The PDK used here is ASAP7 with modified .lib files: the timing, capacitance and power values were changed, while the .lef, .gds and wire RC files are unchanged. All results below are for the modified .lib, and differ from what the original PDK gives.

## src/rtl/mna_resp_flit_depacketizer.sv

```systemverilog
// NoC response flit depacketizer: header + payload flits in, AXI-Lite-style read
// beats (through a small FIFO) or a single write response out.
module mna_resp_flit_depacketizer #(
    parameter int DATA_W     = 32,
    parameter int LEN_W      = 8,
    parameter int FIFO_DEPTH = 4
) (
    input  logic              clk,
    input  logic              rst,
    input  logic [DATA_W+4:0] noc_data,
    input  logic              noc_valid,
    output logic              noc_ready,
    output logic [DATA_W-1:0] rd_data,
    output logic [1:0]        rd_resp,
    output logic              rd_last,
    output logic              rd_valid,
    input  logic              rd_ready,
    output logic [1:0]        wr_resp,
    output logic              wr_valid,
    input  logic              wr_ready,
    output logic              proto_err
);
    localparam int AW = $clog2(FIFO_DEPTH);

    typedef enum logic {IDLE, DATA} state_t;
    typedef struct packed {
        logic [DATA_W-1:0] data;
        logic [1:0]        resp;
        logic              last;
    } beat_t;

    state_t           state_q, state_d;
    logic [1:0]       resp_q, resp_d;
    logic [LEN_W-1:0] len_q, len_d;
    logic [LEN_W-1:0] cnt_q, cnt_d;
    logic [1:0]       wr_resp_q, wr_resp_d;
    logic             wr_valid_q, wr_valid_d;
    logic             proto_err_q, proto_err_d;
    logic [AW:0]      wptr_q, wptr_d, rptr_q, rptr_d;
    beat_t            mem_q [FIFO_DEPTH];

    logic [1:0] flit_type;
    logic       is_hdr, is_pay, hdr_rd, wr_slot_free;
    logic       fifo_full, fifo_empty, fire, push, pop, last_beat;
    beat_t      push_beat;

    assign flit_type    = noc_data[DATA_W+4:DATA_W+3];
    assign is_hdr       = (flit_type == 2'b10);
    assign is_pay       = (flit_type == 2'b01);
    assign hdr_rd       = noc_data[0];
    assign wr_slot_free = !wr_valid_q || wr_ready;
    assign fifo_empty   = (wptr_q == rptr_q);
    assign fifo_full    = (wptr_q == {~rptr_q[AW], rptr_q[AW-1:0]});
    assign pop          = !fifo_empty && rd_ready;
    // Compare before increment so len = all-ones never needs an extra counter bit.
    assign last_beat    = (cnt_q == len_q);

    always_comb begin
        if (state_q == IDLE) noc_ready = !(is_hdr && !hdr_rd && !wr_slot_free);
        else                 noc_ready = !fifo_full || rd_ready;
    end

    assign fire = noc_valid && noc_ready;

    always_comb begin
        state_d     = state_q;
        resp_d      = resp_q;
        len_d       = len_q;
        cnt_d       = cnt_q;
        wr_resp_d   = wr_resp_q;
        wr_valid_d  = wr_valid_q && !wr_ready;
        proto_err_d = 1'b0;
        push        = 1'b0;
        push_beat   = '{data: noc_data[DATA_W-1:0], resp: resp_q, last: last_beat};
        if (fire) begin
            case (state_q)
                IDLE: begin
                    if (!is_hdr) begin
                        proto_err_d = 1'b1;
                    end else if (hdr_rd) begin
                        state_d = DATA;
                        resp_d  = noc_data[2:1];
                        len_d   = noc_data[LEN_W+2:3];
                        cnt_d   = '0;
                    end else begin
                        wr_valid_d = 1'b1;
                        wr_resp_d  = noc_data[2:1];
                    end
                end
                default: begin
                    if (!is_pay) begin
                        proto_err_d = 1'b1;
                    end else begin
                        push = 1'b1;
                        if (last_beat) begin
                            state_d = IDLE;
                            cnt_d   = '0;
                        end else begin
                            cnt_d = cnt_q + LEN_W'(1);
                        end
                    end
                end
            endcase
        end
        wptr_d = wptr_q + (AW+1)'(push);
        rptr_d = rptr_q + (AW+1)'(pop);
    end

    always_ff @(posedge clk) begin
        if (rst) begin
            state_q     <= IDLE;
            resp_q      <= '0;
            len_q       <= '0;
            cnt_q       <= '0;
            wr_resp_q   <= '0;
            wr_valid_q  <= 1'b0;
            proto_err_q <= 1'b0;
            wptr_q      <= '0;
            rptr_q      <= '0;
            for (int i = 0; i < FIFO_DEPTH; i++) mem_q[i] <= '0;
        end else begin
            state_q     <= state_d;
            resp_q      <= resp_d;
            len_q       <= len_d;
            cnt_q       <= cnt_d;
            wr_resp_q   <= wr_resp_d;
            wr_valid_q  <= wr_valid_d;
            proto_err_q <= proto_err_d;
            wptr_q      <= wptr_d;
            rptr_q      <= rptr_d;
            if (push) mem_q[wptr_q[AW-1:0]] <= push_beat;
        end
    end

    assign rd_valid  = !fifo_empty;
    assign rd_data   = mem_q[rptr_q[AW-1:0]].data;
    assign rd_resp   = mem_q[rptr_q[AW-1:0]].resp;
    assign rd_last   = mem_q[rptr_q[AW-1:0]].last;
    assign wr_resp   = wr_resp_q;
    assign wr_valid  = wr_valid_q;
    assign proto_err = proto_err_q;
endmodule

```

## config.mk

```make
export PLATFORM = asap7
export DESIGN_NAME = mna_resp_flit_depacketizer
export DESIGN_NICKNAME = d
export VERILOG_FILES = /design/src/rtl/mna_resp_flit_depacketizer.sv
export SDC_FILE = /design/constraint.sdc
export NUM_CORES = 1
export LEC_CHECK = 0
export ABC_AREA = 0
export BC_NLDM_LIB_FILES = /design/modified/asap7sc7p5t_AO_RVT_FF_nldm_211120.lib /design/modified/asap7sc7p5t_INVBUF_RVT_FF_nldm_220122.lib /design/modified/asap7sc7p5t_OA_RVT_FF_nldm_211120.lib /design/modified/asap7sc7p5t_SIMPLE_RVT_FF_nldm_211120.lib /design/modified/asap7sc7p5t_SEQ_RVT_FF_nldm_220123.lib
export BUFFER_PORTS_ARGS = -buffer_cell BUFx2_ASAP7_75t_R
export CAP_MARGIN = 5
export CORE_MARGIN = 1
export CORE_UTILIZATION = 40
export CORNER = BC
export DETAILED_ROUTE_END_ITERATION = 8
export GPL_ROUTABILITY_DRIVEN = 1
export GPL_TIMING_DRIVEN = 1
export HOLD_SLACK_MARGIN = 12.0
export PLACE_DENSITY_LB_ADDON = 0.12
export SKIP_LAST_GASP = 1
export SLEW_MARGIN = 20
export SYNTH_ARGS = -nofsm -noshare
export SYNTH_HDL_FRONTEND = slang
export SYNTH_SLANG_ARGS = --single-unit
```

## constraint.sdc

```tcl
# times in ps, capacitances in fF
create_clock -name clk -period 300 [get_ports clk]
set_clock_uncertainty 20 [all_clocks]
set_input_delay 75 -clock clk [delete_from_list [all_inputs] [get_ports clk]]
set_output_delay 75 -clock clk [all_outputs]
set_load 2 [all_outputs]
```

## asap7_excerpts/config.mk

```make
# From asap7/config.mk (excerpt)
# A value set with ?= is a default, which the design's own settings replace.
export DONT_USE_CELLS          = *x1p*_ASAP7* *xp*_ASAP7*
export DONT_USE_CELLS          += SDF* ICG*
export MIN_ROUTING_LAYER       ?= M2
export MIN_CLK_ROUTING_LAYER   ?= M4
export MAX_ROUTING_LAYER       ?= M7
```

## asap7_excerpts/tech.lef

```lef
# From asap7/lef/asap7_tech_1x_201209.lef (excerpt)
LAYER M2
  TYPE ROUTING ;
  DIRECTION HORIZONTAL ;
  WIDTH 0.018 ;
  PITCH 0.045 0.036 ;
END M2
LAYER M3
  TYPE ROUTING ;
  DIRECTION VERTICAL ;
  PITCH 0.036 ;
  WIDTH 0.018 ;
END M3
LAYER M4
  TYPE ROUTING ;
  DIRECTION HORIZONTAL ;
  PITCH 0.048 ;
  WIDTH 0.024 ;
END M4
LAYER M5
  TYPE ROUTING ;
  DIRECTION VERTICAL ;
  PITCH 0.048 ;
  WIDTH 0.024 ;
END M5
LAYER M6
  TYPE ROUTING ;
  DIRECTION HORIZONTAL ;
  PITCH 0.064 ;
  WIDTH 0.032 ;
END M6
LAYER M7
  TYPE ROUTING ;
  DIRECTION VERTICAL ;
  PITCH 0.064 ;
  WIDTH 0.032 ;
  TYPE ROUTING ;
  DIRECTION VERTICAL ;
END M7
# From asap7/lef/asap7sc7p5t_28_R_1x_220121a.lef (excerpt)
SITE asap7sc7p5t
  CLASS CORE ;
  SIZE 0.054 BY 0.270 ;
END asap7sc7p5t
```

## asap7_excerpts/setRC.tcl

```tcl
# From asap7/setRC.tcl (excerpt)
# Resistance in kohm and capacitance in fF, per um of wire. Final timing uses extracted values instead.
set_layer_rc -layer M2 -resistance 4.62311E-02 -capacitance 1.84542E-01
set_layer_rc -layer M3 -resistance 3.63251E-02 -capacitance 1.53955E-01
set_layer_rc -layer M4 -resistance 2.03083E-02 -capacitance 1.89434E-01
set_layer_rc -layer M5 -resistance 1.93005E-02 -capacitance 1.71593E-01
set_layer_rc -layer M6 -resistance 1.18619E-02 -capacitance 1.76146E-01
set_layer_rc -layer M7 -resistance 1.25311E-02 -capacitance 1.47030E-01
set_wire_rc -signal -resistance 3.23151E-02 -capacitance 1.73323E-01
set_wire_rc -clock -resistance 5.13971E-02 -capacitance 1.44549E-01
```

## asap7_excerpts/modified/cells.lib

```liberty
/* Modified .lib (not the original ASAP7 values) */
/* An excerpt, not the whole library; the values are the modified ones that the flow read. It holds,
   for a selection of cell families, the type with the most total area after synthesis of run 1. It
   also covers part of the worst setup path after synthesis of run 1. Delay tables are given for
   some arcs of that path, cut to the rows and columns near its slews and loads. Of an arc's
   conditions, only those that set its delay on the path are kept. The other tables are samples, cut
   to their first index points. All files have the units and conditions of the first. Other cells,
   attributes and tables are omitted. */
/* /design/modified/asap7sc7p5t_AO_RVT_FF_nldm_211120.lib (modified) */
library (asap7sc7p5t_AO_RVT_FF_nldm_211120) {
  delay_model : table_lookup;
  capacitive_load_unit (1,ff);
  leakage_power_unit : "1pW";
  time_unit : "1ps";
  voltage_unit : "1V";
  nom_voltage : 0.77;
  lu_table_template (delay_template_7x7_x1) {
    variable_1 : input_net_transition;
    variable_2 : total_output_net_capacitance;
  }
  power_lut_template (power_template_7x7_x1) {
    variable_1 : input_transition_time;
    variable_2 : total_output_net_capacitance;
  }
  cell (AO21x1_ASAP7_75t_R) {
    area : 0.08748;
    leakage_power () {
      value : 68.0725;
    }
    pin (Y) {
      direction : output;
      function : "(A1 * A2) + (B)";
      timing () {
        related_pin : "B";
        timing_sense : positive_unate;
        timing_type : combinational;
        when : "(!A1 * A2)";
        cell_fall (delay_template_7x7_x1) {
          index_1 ("5, 10");
          index_2 ("1.44, 2.88");
          values ( \
            "14.2502, 17.3979", \
            "15.1769, 18.3153" \
          );
        }
      }
      internal_power () {
        related_pin : "B";
        when : "(!A1 * !A2)";
        rise_power (power_template_7x7_x1) {
          index_1 ("5, 10, 20");
          index_2 ("0.72, 1.44");
          values ( \
            "0.0759834, 0.079558", \
            "0.072335, 0.0752764", \
            "0.0701988, 0.0728651" \
          );
        }
      }
    }
    pin (A1) {
      direction : input;
      capacitance : 0.713009;
      rise_capacitance : 0.713009;
      fall_capacitance : 0.703337;
    }
    pin (A2) {
      direction : input;
      capacitance : 0.729299;
      rise_capacitance : 0.729299;
      fall_capacitance : 0.729101;
    }
    pin (B) {
      direction : input;
      capacitance : 0.729632;
      rise_capacitance : 0.720841;
      fall_capacitance : 0.729632;
    }
  }
}
/* /design/modified/asap7sc7p5t_INVBUF_RVT_FF_nldm_220122.lib (modified) */
library (asap7sc7p5t_INVBUF_RVT_FF_nldm_211120) {
  lu_table_template (delay_template_7x7_x1) {
    variable_1 : input_net_transition;
    variable_2 : total_output_net_capacitance;
  }
  cell (BUFx2_ASAP7_75t_R) {
    area : 0.0729;
    leakage_power () {
      value : 101.765;
    }
    pin (Y) {
      direction : output;
      function : "A";
      timing () {
        related_pin : "A";
        timing_sense : positive_unate;
        timing_type : combinational;
        cell_rise (delay_template_7x7_x1) {
          index_1 ("10, 20, 40, 80");
          index_2 ("2.88, 5.76, 11.52");
          values ( \
            "16.5151, 20.5776, 28.2587", \
            "19.2062, 23.2585, 30.9384", \
            "22.9522, 27.0178, 34.771", \
            "27.8205, 31.9812, 39.6769" \
          );
        }
      }
    }
    pin (A) {
      direction : input;
      capacitance : 0.854022;
      rise_capacitance : 0.854022;
      fall_capacitance : 0.853525;
    }
  }
  cell (INVx1_ASAP7_75t_R) {
    area : 0.04374;
    leakage_power () {
      value : 27.3976;
    }
    pin (Y) {
      direction : output;
      function : "!A";
      timing () {
        related_pin : "A";
        timing_sense : negative_unate;
        timing_type : combinational;
        cell_fall (delay_template_7x7_x1) {
          index_1 ("20, 40, 80");
          index_2 ("2.88, 5.76, 11.52, 23.04");
          values ( \
            "14.5025, 21.4617, 34.7798, 61.6462", \
            "18.8812, 27.5224, 41.316, 68.1465", \
            "24.2612, 35.9832, 53.5653, 80.9179" \
          );
        }
      }
    }
    pin (A) {
      direction : input;
      capacitance : 0.991388;
      rise_capacitance : 0.991333;
      fall_capacitance : 0.991388;
    }
  }
}
/* /design/modified/asap7sc7p5t_OA_RVT_FF_nldm_211120.lib (modified) */
library (asap7sc7p5t_OA_RVT_FF_nldm_211120) {
  lu_table_template (delay_template_7x7_x1) {
    variable_1 : input_net_transition;
    variable_2 : total_output_net_capacitance;
  }
  power_lut_template (power_template_7x7_x1) {
    variable_1 : input_transition_time;
    variable_2 : total_output_net_capacitance;
  }
  cell (OA211x2_ASAP7_75t_R) {
    area : 0.11664;
    pin (Y) {
      direction : output;
      function : "(A1 * B * C) + (A2 * B * C)";
      timing () {
        related_pin : "C";
        timing_sense : positive_unate;
        timing_type : combinational;
        when : "(A1 * A2 * B)";
        cell_fall (delay_template_7x7_x1) {
          index_1 ("10, 20, 40");
          index_2 ("1.44, 2.88");
          values ( \
            "27.8105, 30.6407", \
            "30.9928, 33.8277", \
            "37.8746, 40.7115" \
          );
        }
      }
    }
    pin (A1) {
      direction : input;
      capacitance : 0.730574;
      rise_capacitance : 0.724463;
      fall_capacitance : 0.730574;
    }
    pin (A2) {
      direction : input;
      capacitance : 0.770066;
      rise_capacitance : 0.76959;
      fall_capacitance : 0.770066;
    }
    pin (B) {
      direction : input;
      capacitance : 0.589973;
      rise_capacitance : 0.589973;
      fall_capacitance : 0.580893;
    }
    pin (C) {
      direction : input;
      capacitance : 0.603802;
      rise_capacitance : 0.603802;
      fall_capacitance : 0.592842;
    }
  }
  cell (OAI21x1_ASAP7_75t_R) {
    area : 0.11664;
    leakage_power () {
      value : 124.541;
    }
    pin (Y) {
      direction : output;
      function : "(!A1 * !A2) + (!B)";
      internal_power () {
        related_pin : "B";
        when : "(!A1 * A2)";
        rise_power (power_template_7x7_x1) {
          index_1 ("5, 10");
          index_2 ("0.72, 1.44");
          values ( \
            "0.448331, 0.457", \
            "0.437945, 0.443176" \
          );
        }
      }
    }
    pin (A1) {
      direction : input;
      capacitance : 1.67293;
      rise_capacitance : 1.67293;
      fall_capacitance : 1.65364;
    }
    pin (A2) {
      direction : input;
      capacitance : 1.45654;
      rise_capacitance : 1.45477;
      fall_capacitance : 1.45654;
    }
    pin (B) {
      direction : input;
      capacitance : 1.8615;
      rise_capacitance : 1.86066;
      fall_capacitance : 1.8615;
    }
  }
}
/* /design/modified/asap7sc7p5t_SIMPLE_RVT_FF_nldm_211120.lib (modified) */
library (asap7sc7p5t_SIMPLE_RVT_FF_nldm_250407) {
  lu_table_template (delay_template_7x7) {
    variable_1 : input_net_transition;
    variable_2 : total_output_net_capacitance;
  }
  cell (AND3x1_ASAP7_75t_R) {
    area : 0.08748;
    cell_leakage_power : 90.92;
    leakage_power () {
      value : 90.92;
    }
    pin (Y) {
      direction : output;
      function : "(A * B * C)";
      timing () {
        related_pin : "A";
        timing_sense : positive_unate;
        timing_type : combinational;
        cell_rise (delay_template_7x7) {
          index_1 ("5, 10, 20");
          index_2 ("0.72, 1.44, 2.88");
          values ( \
            "18.2792, 21.2501, 26.3229", \
            "19.7365, 22.6908, 27.7558", \
            "22.6251, 25.5949, 30.6759" \
          );
        }
      }
    }
    pin (A) {
      direction : input;
      capacitance : 0.797053;
      rise_capacitance : 0.795955;
      fall_capacitance : 0.797053;
    }
    pin (B) {
      direction : input;
      capacitance : 0.747185;
      rise_capacitance : 0.747185;
      fall_capacitance : 0.733557;
    }
    pin (C) {
      direction : input;
      capacitance : 0.787409;
      rise_capacitance : 0.787409;
      fall_capacitance : 0.772843;
    }
  }
  cell (NAND2x1_ASAP7_75t_R) {
    area : 0.08748;
    cell_leakage_power : 105.153;
    leakage_power () {
      value : 105.153;
    }
    pin (Y) {
      direction : output;
      function : "(!A) + (!B)";
      timing () {
        related_pin : "A";
        timing_sense : negative_unate;
        timing_type : combinational;
        cell_rise (delay_template_7x7) {
          index_1 ("5, 10");
          index_2 ("0.72, 1.44, 2.88");
          values ( \
            "5.04071, 6.34218, 8.87204", \
            "6.10609, 7.41533, 9.96242" \
          );
        }
      }
    }
    pin (A) {
      direction : input;
      capacitance : 1.48899;
      rise_capacitance : 1.48899;
      fall_capacitance : 1.44253;
    }
    pin (B) {
      direction : input;
      capacitance : 1.49116;
      rise_capacitance : 1.48894;
      fall_capacitance : 1.49116;
    }
  }
  cell (NOR3x1_ASAP7_75t_R) {
    area : 0.16038;
    cell_leakage_power : 45.0926;
    leakage_power () {
      value : 45.0926;
    }
    pin (Y) {
      direction : output;
      function : "(!A * !B * !C)";
      timing () {
        related_pin : "A";
        timing_sense : negative_unate;
        timing_type : combinational;
        cell_rise (delay_template_7x7) {
          index_1 ("5, 10");
          index_2 ("0.72, 1.44");
          values ( \
            "7.33499, 9.59177", \
            "8.82472, 11.1117" \
          );
        }
      }
    }
    pin (A) {
      direction : input;
      capacitance : 1.55005;
      rise_capacitance : 1.55005;
      fall_capacitance : 1.54496;
    }
    pin (B) {
      direction : input;
      capacitance : 1.50821;
      rise_capacitance : 1.455;
      fall_capacitance : 1.50821;
    }
    pin (C) {
      direction : input;
      capacitance : 1.46578;
      rise_capacitance : 1.40678;
      fall_capacitance : 1.46578;
    }
  }
  cell (OR2x2_ASAP7_75t_R) {
    area : 0.08748;
    cell_leakage_power : 84.3712;
    leakage_power () {
      value : 84.3712;
    }
    pin (Y) {
      direction : output;
      function : "(A) + (B)";
      timing () {
        related_pin : "A";
        timing_sense : positive_unate;
        timing_type : combinational;
        cell_rise (delay_template_7x7) {
          index_1 ("5, 10");
          index_2 ("1.44, 2.88");
          values ( \
            "9.42724, 10.9817", \
            "10.4573, 12.0078" \
          );
        }
      }
    }
    pin (A) {
      direction : input;
      capacitance : 0.769319;
      rise_capacitance : 0.752425;
      fall_capacitance : 0.769319;
    }
    pin (B) {
      direction : input;
      capacitance : 0.766536;
      rise_capacitance : 0.766536;
      fall_capacitance : 0.765771;
    }
  }
  cell (XOR2x2_ASAP7_75t_R) {
    area : 0.16038;
    cell_leakage_power : 143.525;
    leakage_power () {
      value : 143.525;
    }
    pin (Y) {
      direction : output;
      function : "(A * !B) + (!A * B)";
      timing () {
        related_pin : "A";
        timing_sense : non_unate;
        timing_type : combinational;
        cell_rise (delay_template_7x7) {
          index_1 ("5, 10, 20");
          index_2 ("1.44, 2.88");
          values ( \
            "16.6643, 18.5294", \
            "17.7229, 19.5909", \
            "19.5638, 21.4334" \
          );
        }
      }
    }
    pin (A) {
      direction : input;
      capacitance : 1.25474;
      rise_capacitance : 1.15759;
      fall_capacitance : 1.25474;
    }
    pin (B) {
      direction : input;
      capacitance : 1.36299;
      rise_capacitance : 1.36299;
      fall_capacitance : 1.35475;
    }
  }
}
/* /design/modified/asap7sc7p5t_SEQ_RVT_FF_nldm_220123.lib (modified) */
library (asap7sc7p5t_SEQ_RVT_FF_nldm_220123) {
  lu_table_template (delay_template_7x7) {
    variable_1 : input_net_transition;
    variable_2 : total_output_net_capacitance;
  }
  power_lut_template (passive_power_template_7x1) {
    variable_1 : input_transition_time;
  }
  cell (DFFHQNx1_ASAP7_75t_R) {
    area : 0.2916;
    leakage_power () {
      value : 173.303;
    }
    pin (QN) {
      direction : output;
      function : "IQN";
      timing () {
        related_pin : "CLK";
        timing_sense : non_unate;
        timing_type : rising_edge;
        cell_rise (delay_template_7x7) {
          index_1 ("5, 10, 20");
          index_2 ("2.88, 5.76, 11.52");
          values ( \
            "44.6595, 54.232, 70.9882", \
            "46.2758, 55.8698, 72.6397", \
            "49.0042, 58.5782, 75.3331" \
          );
        }
      }
    }
    pin (CLK) {
      direction : input;
      capacitance : 0.600311;
      rise_capacitance : 0.595066;
      fall_capacitance : 0.600311;
      internal_power () {
        when : "(!D * !QN)";
        fall_power (passive_power_template_7x1) {
          index_1 ("5, 10");
          values ( \
            "0.759136, 0.753008" \
          );
        }
      }
    }
    pin (D) {
      direction : input;
      capacitance : 0.714552;
      rise_capacitance : 0.714552;
      fall_capacitance : 0.712144;
    }
    ff (IQN,IQNN) {
      clocked_on : "CLK";
      next_state : "!D";
    }
  }
}
```

The following results are with the modified .lib, not the original.
# Word level (Yosys, flattened, before mapping)
# Memory sizes are Yosys's and may differ from the RTL's. A register that Yosys moved wholly into a read port is not among the register bits.
# Index checks and enable logic that the tools add are counted.
op_classes:
  n_bitwise: 4
  muxes: 30
  n_eq_ne: 6
  n_reduce_logical: 21
  n_addsub: 3
ops:
  columns: ["op", "n"]
  rows:
  - ["2-to-1 mux 8 bit", 5]
  - ["2-to-1 mux 35 bit", 1]
  - ["OR reduction 35 bit", 1]
  - ["2-to-1 mux 1 bit", 22]
  - ["AND reduction 4 bit", 3]
  - ["adder 8 x 1 -> 8 bit, second input constant", 1]
  - ["equality test 8 bit", 1]
  - ["logical NOT 1 bit", 7]
  - ["adder 3 x 1 -> 3 bit", 2]
  - ["equality test 3 bit", 2]
  - ["logical AND 1 bit", 5]
  - ["2-to-1 mux 2 bit", 2]
  - ["NOT 1 bit", 4]
  - ["nonzero test 2 bit", 2]
  - ["equality test 2 x 1 -> 1 bit, second input constant", 1]
  - ["equality test 2 bit, second input constant", 1]
  - ["logical OR 1 bit", 2]
  - ["!= test 2 x 1 -> 1 bit, second input constant", 1]
  - ["OR reduction 2 bit", 1]
word_totals:
  elab_cells: 74
  in_bits: 42
  memories: 1
  ff_bits: 29
  out_inout_bits: 41
  mem_bits_rw: 140
mem_list:
  columns: ["name", "words", "width", "read_ports", "rd_ports_with_merged_regs", "wr", "line", "text"]
  rows:
  - ["mem_q", 4, 35, 1, 1, 4, "40", "beat_t mem_q [FIFO_DEPTH];"]

# Depth between registers and ports, before layout
# Gate-level depths: netlist of run 1.
logic_depth:
  ltp_word: 13
  mapped_depth: 9

# Worst setup path after synthesis of run 1
# No wires, ideal clock.
synth_timing:
  path_kind: "reg2out"
  startpoint: "register, netlist name rptr_q[0]"
  endpoint: "output rd_data[22]"
  setup_slack_ps: 30.7
  stages_incl_launch_ff: 6
  path_buffers: 2
  arrival_time_ps: 174.3
  path_cell_list: "DFFHQNx1 -> BUFx2 -> INVx1 -> BUFx2 -> OA211x2 -> AO21x1"
synth_rtl:
  columns: ["item", "line", "text"]
  rows:
  - ["end: declaration", "13", "output logic [DATA_W-1:0] rd_data,"]

# The excerpt's cells in the synthesized netlist of run 1
synth_cell_usage:
  columns: ["lib_cell", "n", "area_um2"]
  rows:
  - ["DFFHQNx1", 169, 49.280]
  - ["AO21x1", 109, 9.535]
  - ["OAI21x1", 77, 8.981]
  - ["OA211x2", 52, 6.065]
  - ["NOR3x1", 34, 5.453]
  - ["NAND2x1", 54, 4.724]
  - ["BUFx2", 53, 3.864]
  - ["AND3x1", 42, 3.674]
  - ["OR2x2", 37, 3.237]
  - ["INVx1", 58, 2.537]
  - ["XOR2x2", 10, 1.604]
  - ["other types (21)", 187, 20.514]
  - ["all cells", 882, 119.469]

# Worst setup path after synthesis of run 1, arc by arc
# No wires, ideal clock.
synth_launch:
  path_kind: "reg2out"
  launch_clk_at_ps: 0.0
synth_arcs:
  columns: ["lib_cell", "arc", "edges", "input_slew_ps", "fanout", "load_fF", "cell_delay_ps"]
  rows:
  - ["DFFHQNx1", "CLK->QN", "rise->rise", 0.0, 3, 3.37, 44.7]
  - ["BUFx2", "A->Y", "rise->rise", 30.1, 10, 7.94, 28.1]
  - ["INVx1", "A->Y", "rise->fall", 26.5, 10, 6.92, 26.1]
  - ["BUFx2", "A->Y", "fall->fall", 38.1, 10, 6.70, 29.6]
  - ["OA211x2", "C->Y", "fall->fall", 20.1, 1, 0.73, 29.6]
  - ["AO21x1", "B->Y", "fall->fall", 9.2, 1, 2.00, 16.2]
synth_capture:
  arrival_time_ps: 174.3
  required_ps: 205.0
  setup_slack_ps: 30.7

The following results are with the modified .lib, not the original.
==> impl_metrics.csv, run 1 <==
group,metric,value,unit
critical_path,path_max_fanout,24,
placed_design,place_congestion,0.530,
run_status,outcome,"finished, violations left",
power_and_ir_drop,clock_power_share,45.7,%
run_status,violations,"setup timing",
synthesis,synth-compound-area-share,28.6,%
min_path,holdPathStages,4,
placed_design,dp.cells,1056,
critical_path,required,205,ps
min_path,hold_class,"in2reg",
cts,clk_pin_slew,18,ps
sta,worst_pin_slew,105,ps
floorplanning,die_height,19.3,um
synthesis,synth_top_area_cell,"DFFHQNx1",
floorplanning,core_area,293,sq um
route,dr_wl_m3,1.20,mm
sta,fin_crit_sh,114,%
synthesis,synth_cell_types,32,
finish,fin_cells,1161,
route,wl_m2,1.14,mm
cts,cts_buffers,17,
critical_path,crit_chain,"BUFx6f -> BUFx12f -> OA211x2 -> AO21x1 -> BUFx2",
finish,fin_area,139,sq um
critical_path,r2r-end,"mem_q[2][21]",
synthesis,synthesis.instances,882,
min_path,worstHoldEndpoint,"mem_q[1][16]",
job,drv_cap,0,
floorplanning,start_util,40.8,%
synthesis,yosys-top-cells-area,"DFFHQNx1 41%, AO21x1 8.0%, OAI21x1 7.5%",
sta,fmax,2.92,GHz
synthesis,yosys_warnings,1,
cts,ctsHtreeMaxLevel,4,
power_and_ir_drop,power_density,13200,nW/um^2
power_and_ir_drop,netSwitchingPower,504,uW
critical_path,slowest_stage,"DFFHQNx3",
synthesis,synth_xor_area_share,2.43,%
critical_path,r2r_start,"rptr_q[0]",
sta,setup_viol,36,
critical_path,worstSetupPathType,"reg2out",
critical_path,setup.worst_path.start_class,"flip-flop",
cts,clkSinkCount,169,
finish,diodes,0,
placed_design,hpwl,1.64,mm
placed_design,io_buffers,79,
sta,hold_viol,0,
route,via_per_inst,7.16,
finish,layout.nets,1064,
global_routing,grt_pass1_vias,7752,
placed_design,dp_slack,15.8,ps
route,via_count,8313,
sta,layout_min_cycle_time,343,ps
global_routing,grt.overflow.total,0,
cts,cts_buffer_depth,2,
floorplanning,rows,63,
synthesis,synth_simple_gate_area_share,20.0,%
critical_path,endpoint_kind,"output port",
route,ant_nets,0,
power_and_ir_drop,switching_share,27.4,%
floorplanning,ios,83,
floorplanning,die_area,372,sq um
min_path,hp-start,"noc_data[13]",
power_and_ir_drop,p_int,1340,uW
global_routing,grt.total_usage,8.50,%
power_and_ir_drop,p_total,1840,uW
route,drc,0,
route,drtPass1Iterations,4,
synthesis,netlist_area,119,sq um
synthesis,seq_area_frac_synth,41.2,%
route,drt-total-wl,2.54,mm
route,wl_m4,136,um
floorplanning,die_w,19.3,um
power_and_ir_drop,power_leakage,0.111,uW
synthesis,synth_adder_area_share,0,%
critical_path,max_stage_delay,56,ps
cts,clk_latency,74,ps
sta,slew_viol_final,0,
global_routing,grt_pass1_wl,3.97,mm
power_and_ir_drop,comb_power_share,5.9,%
synthesis,synthesis.nets,924,
finish,final_common_cell,"DFFHQNx1",
sta,finalWorstSetupSlack,-42.6,ps
power_and_ir_drop,seqPwrFrac,48.4,%
finish,syn2layout_area_growth,16.5,%
sta,setup_tns,-1264,ps
sta,relSlewSlack,67.1,%
critical_path,ff2ff_setup_slack,29,ps
synthesis,syn_avg_cell_area,0.135,sq um
global_routing,grt_max_degree,41,
critical_path,reg2reg_depth,8,
finish,drive_above_1_share,37.9,%
synthesis,ys_ff_latch,169,
synthesis,synth_comb_area_leader,"compound AO/OA/AOI/OAI gates",
cts,cts_root_buffer,"BUFx4",
synthesis,yosys.area.top_type_share,41.2,%
finish,mostFrequentLayoutCells,"167 x DFFHQNx1, 146 x BUFx2, 109 x AO21x1, 77 x OAI21x1, 57 x INVx1",
route,wire_per_inst,2.19,um
power_and_ir_drop,ir_drop,0.00504,V
route,drt_iter0_drc,241,
sta,rsz0062_at_grt,"true",
placed_design,place_area,128,sq um
critical_path,critical_path_arrival,248,ps
critical_path,startpoint,"rptr_q[1]",
cts,cts_tree,"built",
==> critical path, delay by kind of cell, from the launching register on <==
family                 cells  cell delay, ps
buffers and inverters      3              56
flip-flops                 1              56
AO/OA/AOI/OAI              2              46
==> flip-flops by register name, summed over array words and instances (netlist names) <==
name / cells
mem_q: 140
cnt_q: 8
len_q: 8
rptr_q: 3
wptr_q: 3
resp_q: 2
wr_resp: 2
proto_err: 1
state_q: 1
wr_valid: 1
==> area by class of cell <==
cell class | count | area [sq um]
clock buffers | 22 | 4.51
clock inverters | 10 | 0.933
fillers | 1562 | 154
inverters | 58 | 2.55
multi-input cells | 580 | 61.0
flip-flops and latches | 169 | 49.3
well taps | 126 | 3.67
repair buffers | 196 | 17.2
==> power by group through the flow <==
stage	clock network (uW)	registers [uW]	logic, uW
2_1_floorplan	0	922	53.4
6_report	841	891	108
3_3_place_gp	0	922	87.6
4_1_cts	853	892	109
5_1_grt	874	891	113
3_5_place_dp	0	922	87.4
==> synth_stat cells, drive strengths merged <==
master / instances
AND2: 7
AND3: 43
AND4: 6
AND5: 1
AO21: 111
AO31: 1
AO32: 35
AOI21: 4
AOI211: 2
BUF: 75
DFFHQN: 169
INV: 58
NAND2: 55
NOR2: 39
NOR3: 34
OA21: 39
OA211: 52
OA31: 1
OAI21: 77
OR2: 37
OR3: 10
OR4: 6
OR5: 2
XNOR2: 7
XOR2: 11
==> how the worst max path moves through the flow <==
stage,end,slack [ps],cells past startpoint
after floorplan,rd_data[22],31,5
final,rd_last,-43,5
after global routing,rd_data[16],-47,6
after detailed placement,mem_q[1][27],16,8
after CTS,rd_resp[0],-37,6
after global placement,mem_q[1][27],16,8
==> kinds of logic after synthesis <==
group	Yosys count
AOI/OAI and AO/OA	322
buffers and inverters	133
xor gates and xnor gates	18
DFF	169
and+or+nand+nor	240
==> metrics by stage <==
stage / hold slack, ps / util (%)
finish: 14.8 / 47.5
floorplan: 22.6 / -
CTS: 12.0 / 47.5
global route: 12.4 / 47.5
global placement: 24.3 / 43.7
detailed placement: 24.8 / 43.7
==> per-layer routing <==
metal | vias to the layer above | track usage [%] | part of all wire (%)
M6 | 0 | 0 | 0
M4 | 64 | 2.11 | 5.4
M3 | 278 | 16.7 | 47
M5 | 0 | 1.89 | 2.1
M2 | 4601 | 20.7 | 45
M1 | 3370 | - | -
M7 | - | 0 | 0
==> timing repair <==
action                     in CTS  in global routing
hold endpoints to repair      138                  0
setup buffers                   5                  0
setup endpoints to repair      37                 37
pin swaps                       0                  2
hold buffers                   68                  0
gates resized for setup         5                  1
No activity file was read; power rests on OpenSTA's default activity.
==> inputs of run 2 (changes only) <==
CELL_PAD_IN_SITES_DETAIL_PLACEMENT = 2   (was not set)
CELL_PAD_IN_SITES_GLOBAL_PLACEMENT = 2   (was not set)
The following results are with the modified .lib, not the original.
==> run 2 against run 1 <==
The flow still finishes with violations (setup timing). Total power barely moved. Non-clock buffer count fell by 1. Register-to-register slack got worse by 15 ps. Wire length increased by 22%. Largest cell class unchanged.
==> impl_metrics.csv, run 2 (same netlist as run 1, synthesis figures left out) <==
group,metric,value,unit
run_status,outcome,"finished, violations left",
run_status,violations,"setup timing",
finish,diodes,0,
cts,clkSinkCount,169,
critical_path,path_buf_inv,3,
critical_path,r2r_start,"rptr_q[1]",
cts,cts_buffer_depth,2,
critical_path,required,205,ps
finish,largest_reg_flops,140,
critical_path,setup.worst_path.start_class,"flip-flop",
sta,layout_min_cycle_time,345,ps
cts,cts_root_buffer,"BUFx4",
critical_path,worstSetupPathType,"reg2out",
route,via_count,8912,
sta,finalWorstSetupSlack,-44.9,ps
finish,final_common_cell,"DFFHQNx1",
placed_design,place_congestion,0.532,
critical_path,r2r-end,"mem_q[0][31]",
critical_path,endpoint_kind,"output port",
critical_path,cp_top_family,"compound AO/OA/AOI/OAI gates",
global_routing,grt_pass1_vias,8852,
finish,finish.utilization,47.7,%
finish,layout.nets,1063,
sta,rsz0062_at_grt,"true",
global_routing,grt_pass1_wl,4.67,mm
sta,relSlewSlack,54.6,%
finish,syn2layout_area_growth,16.9,%
floorplanning,rows,63,
finish,drive_above_1_share,37.9,%
floorplanning,die_area,372,sq um
route,drtPass1Iterations,4,
min_path,hold_class,"in2reg",
floorplanning,die_height,19.3,um
floorplanning,core_area,293,sq um
cts,cts_buffers,17,
cts,ctsHtreeMaxLevel,4,
sta,setup_viol,37,
min_path,hp-start,"wr_ready",
placed_design,hpwl,1.88,mm
critical_path,crit_chain,"INVx1 -> BUFx5 -> OA211x2 -> AO21x1 -> BUFx2",
route,ant_nets,0,
sta,hold_viol,0,
route,wire_per_inst,2.68,um
job,drv_cap,0,
cts,cts_tree,"built",
critical_path,path_max_fanout,29,
min_path,worstHoldEndpoint,"wr_valid",
floorplanning,start_util,40.8,%
finish,top_regs,"mem_q (140), cnt_q (8), len_q (8)",
placed_design,io_buffers,79,
critical_path,reg2reg_depth,8,
route,drt-total-wl,3.10,mm
power_and_ir_drop,ir_drop,0.00531,V
critical_path,slowest_stage,"DFFHQNx1",
finish,fin_cells,1160,
min_path,holdPathStages,4,
floorplanning,die_w,19.3,um
route,via_per_inst,7.68,
cts,clk_latency,75,ps
global_routing,grt_max_degree,43,
global_routing,grt.overflow.total,0,
finish,top_register,"mem_q",
critical_path,startpoint,"rptr_q[0]",
finish,mostFrequentLayoutCells,"168 x DFFHQNx1, 142 x BUFx2, 109 x AO21x1, 77 x OAI21x1, 57 x INVx1",
critical_path,ff2ff_setup_slack,14,ps
placed_design,dp.cells,1048,
sta,fmax,2.90,GHz
route,drc,0,
floorplanning,ios,83,
critical_path,max_stage_delay,45,ps
power_and_ir_drop,power_leakage,0.112,uW
route,drt_iter0_drc,144,
global_routing,grt.total_usage,10.0,%
sta,slew_viol_final,0,
sta,hold_slack,13.3,ps
sta,fin_crit_sh,115,%
power_and_ir_drop,power_density,13200,nW/um^2
critical_path,critical_path_arrival,250,ps
cts,clk_pin_slew,17,ps
sta,worst_pin_slew,145,ps
==> run 2: changes by cell type in the layout (fill, tap and decap cells not counted), moves of 2 or more <==
cell     before  now
BUFx12f       1    6
BUFx2       146  142
BUFx24        3    1
INVx4         4    2
==> run 2: where the power goes <==
group / internal, uW / total, uW / switching (uW)
logic: 38.3 / 109 / 70.5
clock network: 411 / 842 / 431
registers: 886 / 891 / 4.54
total: 1340 / 1840 / 506
==> run 2: cell type report <==
cell class              instances  area, sq um
inverters                      58         2.61
repair buffers                195         17.4
fillers                      1859          153
clock buffers                  22         4.51
clock inverters                10         1.12
flip-flops and latches        169         49.3
well taps                     126         3.67
multi-input cells             580         61.0
==> run 2: how the worst max path moves through the flow <==
stage	end	slack (ps)	cells after the start
2_1_floorplan	rd_data[22]	31	5
3_3_place_gp	mem_q[0][33]	9	7
3_5_place_dp	mem_q[0][28]	6	7
4_1_cts	rd_data[19]	-38	6
5_1_grt	rd_data[2]	-52	5
6_report	rd_data[2]	-45	5
==> run 2: what timing repair did <==
item,in CTS,in global routing
hold buffers,65,3
hold endpoints to repair,136,3
gates cloned,4,4
pin swaps,2,4
endpoints found under the setup margin,37,37
setup buffers,5,0
gates resized for setup,29,13
==> run 2: routing by layer <==
layer  GRT usage (%)  wire length, um  up-vias
M7                 0                0        -
M6                 0                0        0
M5              1.74               59        0
M4              1.99              149       74
M3              22.8             1650      324
M2              21.6             1240     5146
M1                 -                -     3368
==> run 2: worst min-delay path: stages <==
cell and delay, ps:
BUFx2 10, BUFx2 14, OA21x2 15, NOR2x1 7
==> run 2: per-stage QoR <==
stage | setup slack [ps] | power [uW] | area, sq um | TNS (ps)
global route | -52.5 | 1870 | 140 | -1648
floorplan | 30.7 | 975 | 119 | 0
CTS | -37.6 | 1850 | 139 | -1282
global placement | 8.59 | 1010 | 126 | 0
detailed placement | 6.24 | 1010 | 126 | 0
finish | -44.9 | 1840 | 140 | -1432
